[src/rtl/mem_port_arbiter.sv]
// Arbitrates one single-ported memory between instruction fetch (IF) and data (D) ports.
// Each access: grant edge -> MEM_LAT ACCESS cycles -> one RESP cycle carrying the valid pulse.
module mem_port_arbiter #(
  parameter int ADDR_W    = 64,
  parameter int DATA_W    = 64,
  parameter int MEM_LAT   = 2,
  parameter int DATA_PRIO = 1
) (
  input  logic              clk,
  input  logic              rst,
  input  logic              if_req,
  input  logic [ADDR_W-1:0] if_addr,
  output logic [31:0]       if_rdata,
  output logic              if_valid,
  output logic              if_stall,
  input  logic              d_req,
  input  logic              d_we,
  input  logic [ADDR_W-1:0] d_addr,
  input  logic [DATA_W-1:0] d_wdata,
  input  logic [3:0]        d_xfer_size,
  output logic [DATA_W-1:0] d_rdata,
  output logic              d_valid,
  output logic              d_stall,
  output logic              mem_en,
  output logic              mem_we,
  output logic [ADDR_W-1:0] mem_addr,
  output logic [DATA_W-1:0] mem_wdata,
  output logic [3:0]        mem_xfer_size,
  input  logic [DATA_W-1:0] mem_rdata
);

  localparam int              CNT_W      = (MEM_LAT > 1) ? $clog2(MEM_LAT) : 1;
  localparam logic [CNT_W-1:0] CNT_LAST  = CNT_W'(MEM_LAT - 1);
  localparam logic [3:0]      FETCH_SIZE = 4'b0100;

  typedef enum logic [1:0] {
    IDLE,
    ACCESS,
    RESP
  } state_t;

  state_t           state;
  logic [CNT_W-1:0] cnt;
  logic             grant_d;
  logic             last_d;
  logic             store;
  logic             pick_any;
  logic             pick_d;

  // In RESP the port just served is ignored so the other one gets the next slot.
  always_comb begin
    pick_any = 1'b0;
    pick_d   = 1'b0;
    case (state)
      IDLE: begin
        pick_any = if_req | d_req;
        pick_d   = d_req & (~if_req | (DATA_PRIO != 0) | ~last_d);
      end
      RESP: begin
        pick_any = grant_d ? if_req : d_req;
        pick_d   = ~grant_d;
      end
      default: begin
        pick_any = 1'b0;
        pick_d   = 1'b0;
      end
    endcase
  end

  assign if_stall = if_req & ~if_valid;
  assign d_stall  = d_req & ~d_valid;

  always_ff @(posedge clk or negedge rst) begin
    if (!rst) begin
      state         <= IDLE;
      cnt           <= '0;
      grant_d       <= 1'b0;
      last_d        <= 1'b1;
      store         <= 1'b0;
      if_rdata      <= '0;
      if_valid      <= 1'b0;
      d_rdata       <= '0;
      d_valid       <= 1'b0;
      mem_en        <= 1'b0;
      mem_we        <= 1'b0;
      mem_addr      <= '0;
      mem_wdata     <= '0;
      mem_xfer_size <= '0;
    end else begin
      if_valid <= 1'b0;
      d_valid  <= 1'b0;
      case (state)
        IDLE, RESP: begin
          if (pick_any) begin
            state         <= ACCESS;
            cnt           <= '0;
            grant_d       <= pick_d;
            last_d        <= pick_d;
            store         <= pick_d & d_we;
            mem_en        <= 1'b1;
            // With a single-cycle memory the first ACCESS cycle is also the write cycle.
            mem_we        <= pick_d & d_we & (CNT_LAST == '0);
            mem_addr      <= pick_d ? d_addr : if_addr;
            mem_wdata     <= pick_d ? d_wdata : '0;
            mem_xfer_size <= pick_d ? d_xfer_size : FETCH_SIZE;
          end else begin
            state <= IDLE;
          end
        end
        ACCESS: begin
          if (cnt == CNT_LAST) begin
            state  <= RESP;
            cnt    <= '0;
            mem_en <= 1'b0;
            mem_we <= 1'b0;
            if (grant_d) begin
              d_valid <= 1'b1;
              d_rdata <= store ? '0 : mem_rdata;
            end else begin
              if_valid <= 1'b1;
              if_rdata <= mem_rdata[31:0];
            end
          end else begin
            cnt    <= cnt + 1'b1;
            mem_we <= store & ((cnt + 1'b1) == CNT_LAST);
          end
        end
        default: state <= IDLE;
      endcase
    end
  end

endmodule

[config.mk]
export PLATFORM = ihp-sg13g2
export DESIGN_NAME = mem_port_arbiter
export DESIGN_NICKNAME = d
export VERILOG_FILES = /design/src/rtl/mem_port_arbiter.sv
export SDC_FILE = /design/constraint.sdc
export NUM_CORES = 1
export LEC_CHECK = 0
export BUFFER_PORTS_ARGS = -buffer_cell sg13g2_buf_4
export CELL_PAD_IN_SITES_DETAIL_PLACEMENT = 0
export CELL_PAD_IN_SITES_GLOBAL_PLACEMENT = 1
export CORE_ASPECT_RATIO = 0.9
export CORE_MARGIN = 20
export CORE_UTILIZATION = 42
export CTS_CLUSTER_DIAMETER = 50
export CTS_CLUSTER_SIZE = 6
export DETAILED_ROUTE_END_ITERATION = 8
export PLACE_DENSITY_LB_ADDON = 0.1
export SYNTH_ARGS = -nofsm -noshare
export SYNTH_HDL_FRONTEND = slang
export SYNTH_SLANG_ARGS = --single-unit
[constraint.sdc]
create_clock -name clk -period 2.6 [get_ports clk]
set_input_delay 0 -clock clk [delete_from_list [all_inputs] [get_ports clk]]
set_output_delay 0 -clock clk [all_outputs]
set_load 0.01 [all_outputs]
==> impl_metrics.toml, run 1 <==
[outcome]
status = "completed"

[timing]
fin_tns_setup_ns = 0
rsz0062_at_grt = "no"
maxSlewHeadroom_pct = 80.5
hold_violations = 0
drv_fanout = 0
timing.final.max_slew_violations = 0
fin_crit_ns = 1.93
worst_pin_slew_ns = 0.490
finalSetupViolations = 0
skew_ns = 0.0107
fmax_mhz = 517
finalCritPeriodShare_pct = 74.4

[power_and_ir_drop]
power_leakage_nw = 1120
irDropWorstVdd_mv = 15.9
pwr-share-clk_pct = 23.2
totalPowerFinal_mw = 18.4
netSwitchingPower_mw = 4.46
intPower_mw = 13.9
power.share.sequential_pct = 44.0
p_sw_share_pct = 24.2
pwr-share-comb_pct = 32.8
pwr_density_cell_nw_per_um2 = 563

[synth]
ys_warn_count = 1
postSynthRegisterBits = 237
syn_avg_cell_area_um2 = 21.8
netlist_instances = 880
synth_area_um2 = 19200
synth_cell_types = 26
yosysSeqAreaShare_pct = 60.5
synth_nets = 1145

[detailed_routing]
wl_metal4_um = 1640
drt_iter0_markers = 428
wl_metal3_um = 25600
post-route-drc-count = 0
vias = 9457
antenna_left = 0
drt-metal2-wl_um = 31000
drt_wl_total_um = 58200
route.detailed.wl_per_inst_um = 32.9
first_pass_iters = 4
drt-vias-per-instance = 5.35

[cells_and_area]
fill_cells = 1728
layout.cells.non_filler = 1767
area_delta_synth_final_pct = 70.0
fin_area_um2 = 32600
final_layout_size_suffix_gt1_share_pct = 32.4
most-common-layout-cells = "buf_4 (499), dlygate4sd3_1 (258), dfrbpq_1 (237)"
final_common_cell = "buf_4"
antenna_cells = 0
nNetsFinal = 2021

[place]
gp_congestion = 0.642
place_area_um2 = 25900
dp.cells = 1445
dp_hpwl_um = 44400
port_buffers = 498

[floorplanning]
taps = 0
num_rows = 52
core_um2 = 44200
fp.dieW_um = 265
fp.dieArea_um2 = 64400
pin_count = 499
die_height_um = 243
start_util_pct = 43.4

[critical_path]
cp-start-kind = "flip-flop"
cp_cell_sequence = "o21ai_1 > buf_1 > buf_1 > mux2_1 > dlygate4sd3_1 > mux2_1"
path_delay_family = "buffers and inverters"
cp_slowest_stage_delay_ns = 0.42
crit_slowest_cell = "o21ai_1"
endpoint_kind = "flip-flop"
arrival_ns = 2.13
cp_data_required_time_ns = 2.80
crit_fanout = 7
worst-setup-path-type = "reg2reg"
cp.buffers_inverters = 3

[clock_tree]
cts_buffers = 51
root_buffer = "buf_8"
cts.repair.resized = 0
htree_levels = 3
cts_setup_buffers = 0
clkTransAtPathRegs_ns = 0.03
numClockSinks = 237
insertion_delay_ns = 0.32
cts_tree = "done"
cts_buffer_depth = 3
cts_hold_buf = 258

[hold_path]
hold_path.class = "in2reg"

[global_route]
grt_usage_pct = 11.6
grt_pass1_wl_um = 83400
grt_overflow_total = 0
grt_pass1_vias = 10500
grt_max_degree = 9
antenna_found_initial = 0

[job]
maxCapViolCount = 0
==> flip-flops by register name, indices dropped and copies added, names as in the netlist <==
signal,cells
d_rdata,64
mem_addr,64
mem_wdata,64
if_rdata,32
mem_xfer_size,4
state,2
cnt,1
d_valid,1
grant_d,1
if_valid,1
mem_en,1
mem_we,1
store,1
==> power groups by stage <==
stage	clock, mW	sequential [mW]	combinational (mW)
floorplan	0	8.27	2.64
global placement	0	8.07	5.49
detailed placement	0	8.09	5.56
CTS	4.29	8.08	6.03
global route	4.43	8.23	6.49
finish	4.26	8.09	6.04
==> routing by layer <==
layer | up-vias | global-route usage, % | share of wire (%)
Metal2 | 4469 | 28.7 | 53
Metal3 | 130 | 18.4 | 44
Metal4 | 0 | 0.485 | 2.8
Metal1 | 4858 | - | -
Metal5 | - | 0 | 0
==> worst reg2reg max path, delay by kind of cell, from the launching register on <==
kind	cells	stage delay, ns
DFF	1	0.22
buffers and inverters	3	0.86
AOI/OAI and AO/OA	1	0.42
muxes	2	0.33
==> layout make-up <==
cell class                 count  area [µm²]  share of cell area (%)
timing repair buffer         879       12400                    37.8
multi-input combinational    514        5790                    17.7
clock buffer                  60        2460                    7.54
clock inverter                 4        25.4                  0.0778
inverter                      73         397                    1.22
sequential                   237       11600                    35.6
==> Yosys cell counts, drive strengths merged <==
master	n	area, µm²
nand2	201	1460
a21oi	1	9.07
nand2b	3	32.7
a21o	2	25.4
nand3	1	9.07
inv	73	397
nor2	3	29.0
nand3b	1	12.7
buf	56	1400
nor2b	2	21.8
or3	1	12.7
mux2	160	2900
a22oi	1	10.8
dfrbpq	237	11600
and2	1	9.07
o21ai	135	1220
nor3	2	25.4
==> metrics by stage <==
step / util (%) / hold slack, ns / worst slack (ns)
4_1_cts: 73.7 / 0.00270 / 0.686
6_report: 73.7 / 0.0227 / 0.665
3_3_place_gp: 58.6 / 0.160 / 1.10
5_1_grt: 73.7 / 0.00342 / 0.570
2_1_floorplan: - / 0.0725 / 1.60
3_5_place_dp: 58.6 / 0.163 / 1.06
==> final timing paths <==
kind | from | to | slack (ns) | cells after the start
setup / recovery | state[1]$_DFFE_PN0P_ | mem_addr[25]$_DFFE_PN0P_ | 0.67 | 6
hold / removal | d_req | grant_d$_DFFE_PN0P_ | 0.02 | 4
setup reg to reg | state[1]$_DFFE_PN0P_ | mem_addr[25]$_DFFE_PN0P_ | 0.67 | 6
hold reg to reg | d_rdata[25]$_DFFE_PN0P_ | d_rdata[25]$_DFFE_PN0P_ | 0.28 | 2
max in group asynchronous | rst | state[1]$_DFFE_PN0P_ | 1.45 | 6
min in group asynchronous | rst | mem_addr[38]$_DFFE_PN0P_ | 0.29 | 2
==> cells by family after synthesis <==
| logic type | Yosys count | synth area share [%] |
|---|---|---|
| flip-flops | 237 | 60.5 |
| AND/OR/NAND/NOR | 215 | 8.41 |
| multiplexers | 160 | 15.1 |
| AO/OA/AOI/OAI | 139 | 6.61 |
| buffers and inverters | 129 | 9.38 |
No activity file was read; power rests on OpenSTA's default activity.
==> inputs of run 2 (changes only) <==
--- a/config.mk
+++ b/config.mk
@@ -10,7 +10,7 @@
 export CELL_PAD_IN_SITES_GLOBAL_PLACEMENT = 1
 export CORE_ASPECT_RATIO = 0.9
 export CORE_MARGIN = 20
-export CORE_UTILIZATION = 42
+export CORE_UTILIZATION = 35
 export CTS_CLUSTER_DIAMETER = 50
 export CTS_CLUSTER_SIZE = 6
 export DETAILED_ROUTE_END_ITERATION = 8
==> constraint.sdc (replaced) <==
create_clock -name clk -period 1.6 [get_ports clk]
set_input_delay 0 -clock clk [delete_from_list [all_inputs] [get_ports clk]]
set_output_delay 0 -clock clk [all_outputs]
set_load 0.01 [all_outputs]
==> impl_metrics.toml, run 2 (synthesized netlist as in run 1, its figures left out) <==
[outcome]
status = "completed"

[timing]
hold_violations = 0
worst_pin_slew_ns = 0.499
fin_crit_ns = 1.49
fmax_mhz = 669
fin_tns_setup_ns = 0
rsz0062_at_grt = "no"
maxSlewHeadroom_pct = 80.1
finalCritPeriodShare_pct = 93.4
skew_ns = 0.00756
drv_fanout = 0
timing.final.max_slew_violations = 0
finalSetupViolations = 0

[detailed_routing]
first_pass_iters = 4
route.detailed.wl_per_inst_um = 32.3
vias = 9448
post-route-drc-count = 0
antenna_left = 0
drt_wl_total_um = 58300
drt-vias-per-instance = 5.23
drt_iter0_markers = 380

[floorplanning]
core_um2 = 54100
fp.dieArea_um2 = 75200
taps = 0
fp.dieW_um = 287
start_util_pct = 35.5
die_height_um = 262
pin_count = 499
num_rows = 58

[clock_tree]
insertion_delay_ns = 0.32
htree_levels = 3
root_buffer = "buf_8"
numClockSinks = 237
cts_tree = "done"
cts_buffers = 54
cts_buffer_depth = 3
clkTransAtPathRegs_ns = 0.02

[place]
place_area_um2 = 26200
gp_congestion = 0.636
port_buffers = 498
dp_hpwl_um = 44800

[cells_and_area]
fin_area_um2 = 33100
final_common_cell = "buf_4"
top_regs = "d_rdata x64, mem_addr x64, mem_wdata x64"
most-common-layout-cells = "buf_4 (500), dlygate4sd3_1 (261), dfrbpq_1 (237)"
seq_area_um2 = 11600
final_layout_size_suffix_gt1_share_pct = 33.6
fill_cells = 2591
multi_input_area_um2 = 5790
antenna_cells = 0
area_delta_synth_final_pct = 72.3
nNetsFinal = 2049

[global_route]
grt_pass1_vias = 10500
grt_usage_pct = 9.99
antenna_found_initial = 0
grt_pass1_wl_um = 84200
grt_overflow_total = 0
grt_max_degree = 9

[critical_path]
endpoint_kind = "flip-flop"
arrival_ns = 1.69
cp-start-kind = "flip-flop"
reg2reg_slack_ns = 0.11
cp_data_required_time_ns = 1.79
worst-setup-path-type = "reg2reg"
crit_fanout = 6

[job]
maxCapViolCount = 0

[power_and_ir_drop]
pwr_density_cell_nw_per_um2 = 900
irDropWorstVdd_mv = 25.1
power_leakage_nw = 1700

[hold_path]
hold_path.class = "in2reg"
## run 2: where the power goes
| group | total [mW] | switching [mW] | internal (mW) |
|---|---|---|---|
| Clock | 7.01 | 2.10 | 4.91 |
| Combinational | 9.61 | 4.02 | 5.59 |
| Sequential | 13.1 | 1.08 | 12.1 |
## run 2: cell type report
| cell class | instances | share of cell area [%] |
|---|---|---|
| repair buffers | 904 | 38.5 |
| multi-input cells | 514 | 17.5 |
| inverters | 73 | 1.20 |
| flip-flops and latches | 237 | 35.1 |
| clock buffers | 60 | 7.44 |
| clock inverters | 17 | 0.318 |
## run 2: metrics by stage
step / hold slack (ns) / setup slack, ns / total power, mW / instances / util [%]
after floorplan: 0.0725 / 0.599 / 17.7 / 880 / -
after global placement: 0.161 / 0.303 / 22.3 / 1464 / 48.5
after detailed placement: 0.164 / 0.263 / 22.4 / 1464 / 48.5
after CTS: 0.0159 / 0.0196 / 29.9 / 1802 / 61.1
after global routing: 0.0125 / 0.00227 / 31.1 / 1805 / 61.2
final: 0.0395 / 0.106 / 29.8 / 1805 / 61.2
## run 2: worst paths after layout
path / endpoint / start / cells past startpoint
setup / recovery: mem_addr[24]$_DFFE_PN0P_ / grant_d$_DFFE_PN0P_ / 7
hold / removal: mem_xfer_size[2]$_DFFE_PN0P_ / if_req / 4
setup reg to reg: mem_addr[24]$_DFFE_PN0P_ / grant_d$_DFFE_PN0P_ / 7
hold reg to reg: d_rdata[24]$_DFFE_PN0P_ / d_rdata[24]$_DFFE_PN0P_ / 2
max in group asynchronous: if_rdata[2]$_DFFE_PN0P_ / rst / 4
min in group asynchronous: mem_xfer_size[1]$_DFFE_PN0P_ / rst / 2
## run 2: worst max-delay path, cell delays in order (launching register included)
cell           delay [ns]
dfrbpq_1             0.21
nand2b_2             0.14
o21ai_1              0.12
buf_8                0.14
buf_4                0.12
mux2_1               0.16
dlygate4sd3_1        0.38
mux2_1               0.11
## run 2: metal layers
layer | wire length (µm) | vias up | GRT usage, %
Metal1 | - | 4933 | -
Metal2 | 30500 | 4391 | 24.0
Metal3 | 26800 | 118 | 16.5
Metal4 | 914 | 6 | 0.188
Metal5 | 18 | - | 0
## run 2: what timing repair did
action	in CTS	in global routing
endpoints found under the setup margin	0	1
hold buffers	261	0
resized for setup	0	2
endpoints found under the hold margin	229	0
setup buffers	0	3
==> inputs of run 3 (changes only) <==
--- a/config.mk
+++ b/config.mk
@@ -10,7 +10,7 @@
 export CELL_PAD_IN_SITES_GLOBAL_PLACEMENT = 1
 export CORE_ASPECT_RATIO = 0.9
 export CORE_MARGIN = 20
-export CORE_UTILIZATION = 35
+export CORE_UTILIZATION = 30
 export CTS_CLUSTER_DIAMETER = 50
 export CTS_CLUSTER_SIZE = 6
 export DETAILED_ROUTE_END_ITERATION = 8
==> impl_metrics.toml, run 3 (synthesized netlist as in run 1, its figures left out) <==
[detailed_routing]
wl_metal4_um = 205
antenna_left = 0
wl_metal3_um = 27300
drt_wl_total_um = 58000
route.detailed.wl_per_inst_um = 32.2
first_pass_iters = 4
post-route-drc-count = 0
vias = 9087
drt-vias-per-instance = 5.05
drt-metal2-wl_um = 30500
drt_iter0_markers = 296

[place]
gp_congestion = 0.620
port_buffers = 498
dp_hpwl_um = 46300
place_area_um2 = 26300

[timing]
maxSlewHeadroom_pct = 85.0
skew_ns = 0.00728
rsz0062_at_grt = "no"
whs_ns = 0.0187
fin_crit_ns = 1.49
fmax_mhz = 671
finalCritPeriodShare_pct = 93.1
drv_fanout = 0
fin_tns_setup_ns = 0
finalSetupViolations = 0
hold_violations = 0
worst_pin_slew_ns = 0.376
timing.final.max_slew_violations = 0

[global_route]
grt_overflow_total = 0
grt_usage_pct = 8.67
grt_pass1_wl_um = 82600
grt_max_degree = 9
antenna_found_initial = 0
grt_pass1_vias = 10400

[floorplanning]
num_rows = 62
fp.dieArea_um2 = 85900
taps = 0
die_height_um = 280
start_util_pct = 30.8
pin_count = 499
fp.dieW_um = 307
core_um2 = 62400

[cells_and_area]
top_regs = "d_rdata x64, mem_addr x64, mem_wdata x64"
most-common-layout-cells = "buf_4 (506), dlygate4sd3_1 (259), dfrbpq_1 (237)"
final_common_cell = "buf_4"
fin_area_um2 = 33100
area_delta_synth_final_pct = 72.5
nNetsFinal = 2042
antenna_cells = 0
final_layout_size_suffix_gt1_share_pct = 33.8
fill_cells = 3339

[critical_path]
arrival_ns = 1.69
cp_slowest_stage_delay_ns = 0.38
endpoint_kind = "flip-flop"
reg2reg_slack_ns = 0.11
rr_worst_depth = 7
worst_path_most_repeated_cell = "mux2_1"
worst-setup-path-type = "reg2reg"
cp_data_required_time_ns = 1.80
crit_slowest_cell = "dlygate4sd3_1"
rr_endpoint = "mem_addr[4]$_DFFE_PN0P_"
cp_cell_sequence = "nand2b_2 > o21ai_1 > buf_8 > buf_2 > mux2_1 > dlygate4sd3_1 > mux2_1"
crit_fanout = 8
worstReg2RegStart = "grant_d$_DFFE_PN0P_"
cp-start-kind = "flip-flop"
path_delay_family = "buffers and inverters"
cp.buffers_inverters = 3

[clock_tree]
cts_buffer_depth = 3
numClockSinks = 237
cts_tree = "done"
cts_buffers = 56
clkTransAtPathRegs_ns = 0.02
cts_setup_buffers = 0
insertion_delay_ns = 0.32
htree_levels = 3
root_buffer = "buf_8"

[power_and_ir_drop]
power_leakage_nw = 2200
irDropWorstVdd_mv = 12.5
pwr_density_cell_nw_per_um2 = 904
totalPowerFinal_mw = 29.9

[job]
maxCapViolCount = 0

[hold_path]
hold_end = "mem_addr[62]$_DFFE_PN0P_"
hold_path.class = "in2reg"
min-delay-start = "if_addr[62]"
min_path_cells = 3

[outcome]
status = "completed"
==> run 3: what timing repair did <==
item,CTS,global route
hold endpoints to repair,231,0
gates resized for setup,0,3
endpoints found under the setup margin,0,8
hold buffers,259,0
==> run 3: report_power, final <==
group,total (mW),switching [mW],internal (mW)
sequential,13.1,1.05,12.1
combinational,9.68,4.03,5.65
clock,7.16,2.19,4.97
==> run 3: worst reg2reg max path: cells and delay by family, from the launching register on <==
kind | cells | stage delay [ns]
DFF | 1 | 0.22
AOI/OAI and AO/OA | 1 | 0.08
buffers and inverters | 3 | 0.64
muxes | 2 | 0.29
and+or+nand+nor | 1 | 0.14
==> run 3: worst max path at each step <==
stage	start	endpoint	slack, ns	depth (start not counted)
after global placement	grant_d$_DFFE_PN0P_	mem_wdata[26]$_DFFE_PN0P_	0.29	6
after detailed placement	grant_d$_DFFE_PN0P_	mem_wdata[26]$_DFFE_PN0P_	0.28	6
after CTS	grant_d$_DFFE_PN0P_	mem_addr[6]$_DFFE_PN0P_	0.01	7
after floorplan	grant_d$_DFFE_PN0P_	mem_addr[10]$_DFFE_PN0P_	0.60	6
final	grant_d$_DFFE_PN0P_	mem_addr[4]$_DFFE_PN0P_	0.11	7
after global routing	grant_d$_DFFE_PN0P_	mem_addr[4]$_DFFE_PN0P_	0.003	7
==> run 3: metal layers <==
metal   global-route usage (%)  vias up  share of wire (%)
Metal1                       -     4919                  -
Metal2                    20.5     4125                 53
Metal3                    14.8       43                 47
Metal4                       0        0               0.35
Metal5                       0        -                  0
==> run 3: final cells by class <==
type                            count  area (µm²)  area share, %
Clock inverter                     21         136          0.411
Sequential cell                   237       11600           35.1
Clock buffer                       61        2480           7.50
Multi-Input combinational cell    514        5790           17.5
Timing Repair Buffer              895       12700           38.3
Inverter                           73         397           1.20
==> run 3: stage by stage <==
stage / std cells / setup WS [ns] / util [%]
after global routing: 1801 / 0.00316 / 53.0
after floorplan: 880 / 0.599 / -
after detailed placement: 1460 / 0.275 / 42.0
after CTS: 1801 / 0.0141 / 53.0
final: 1801 / 0.110 / 53.0
after global placement: 1460 / 0.293 / 42.0
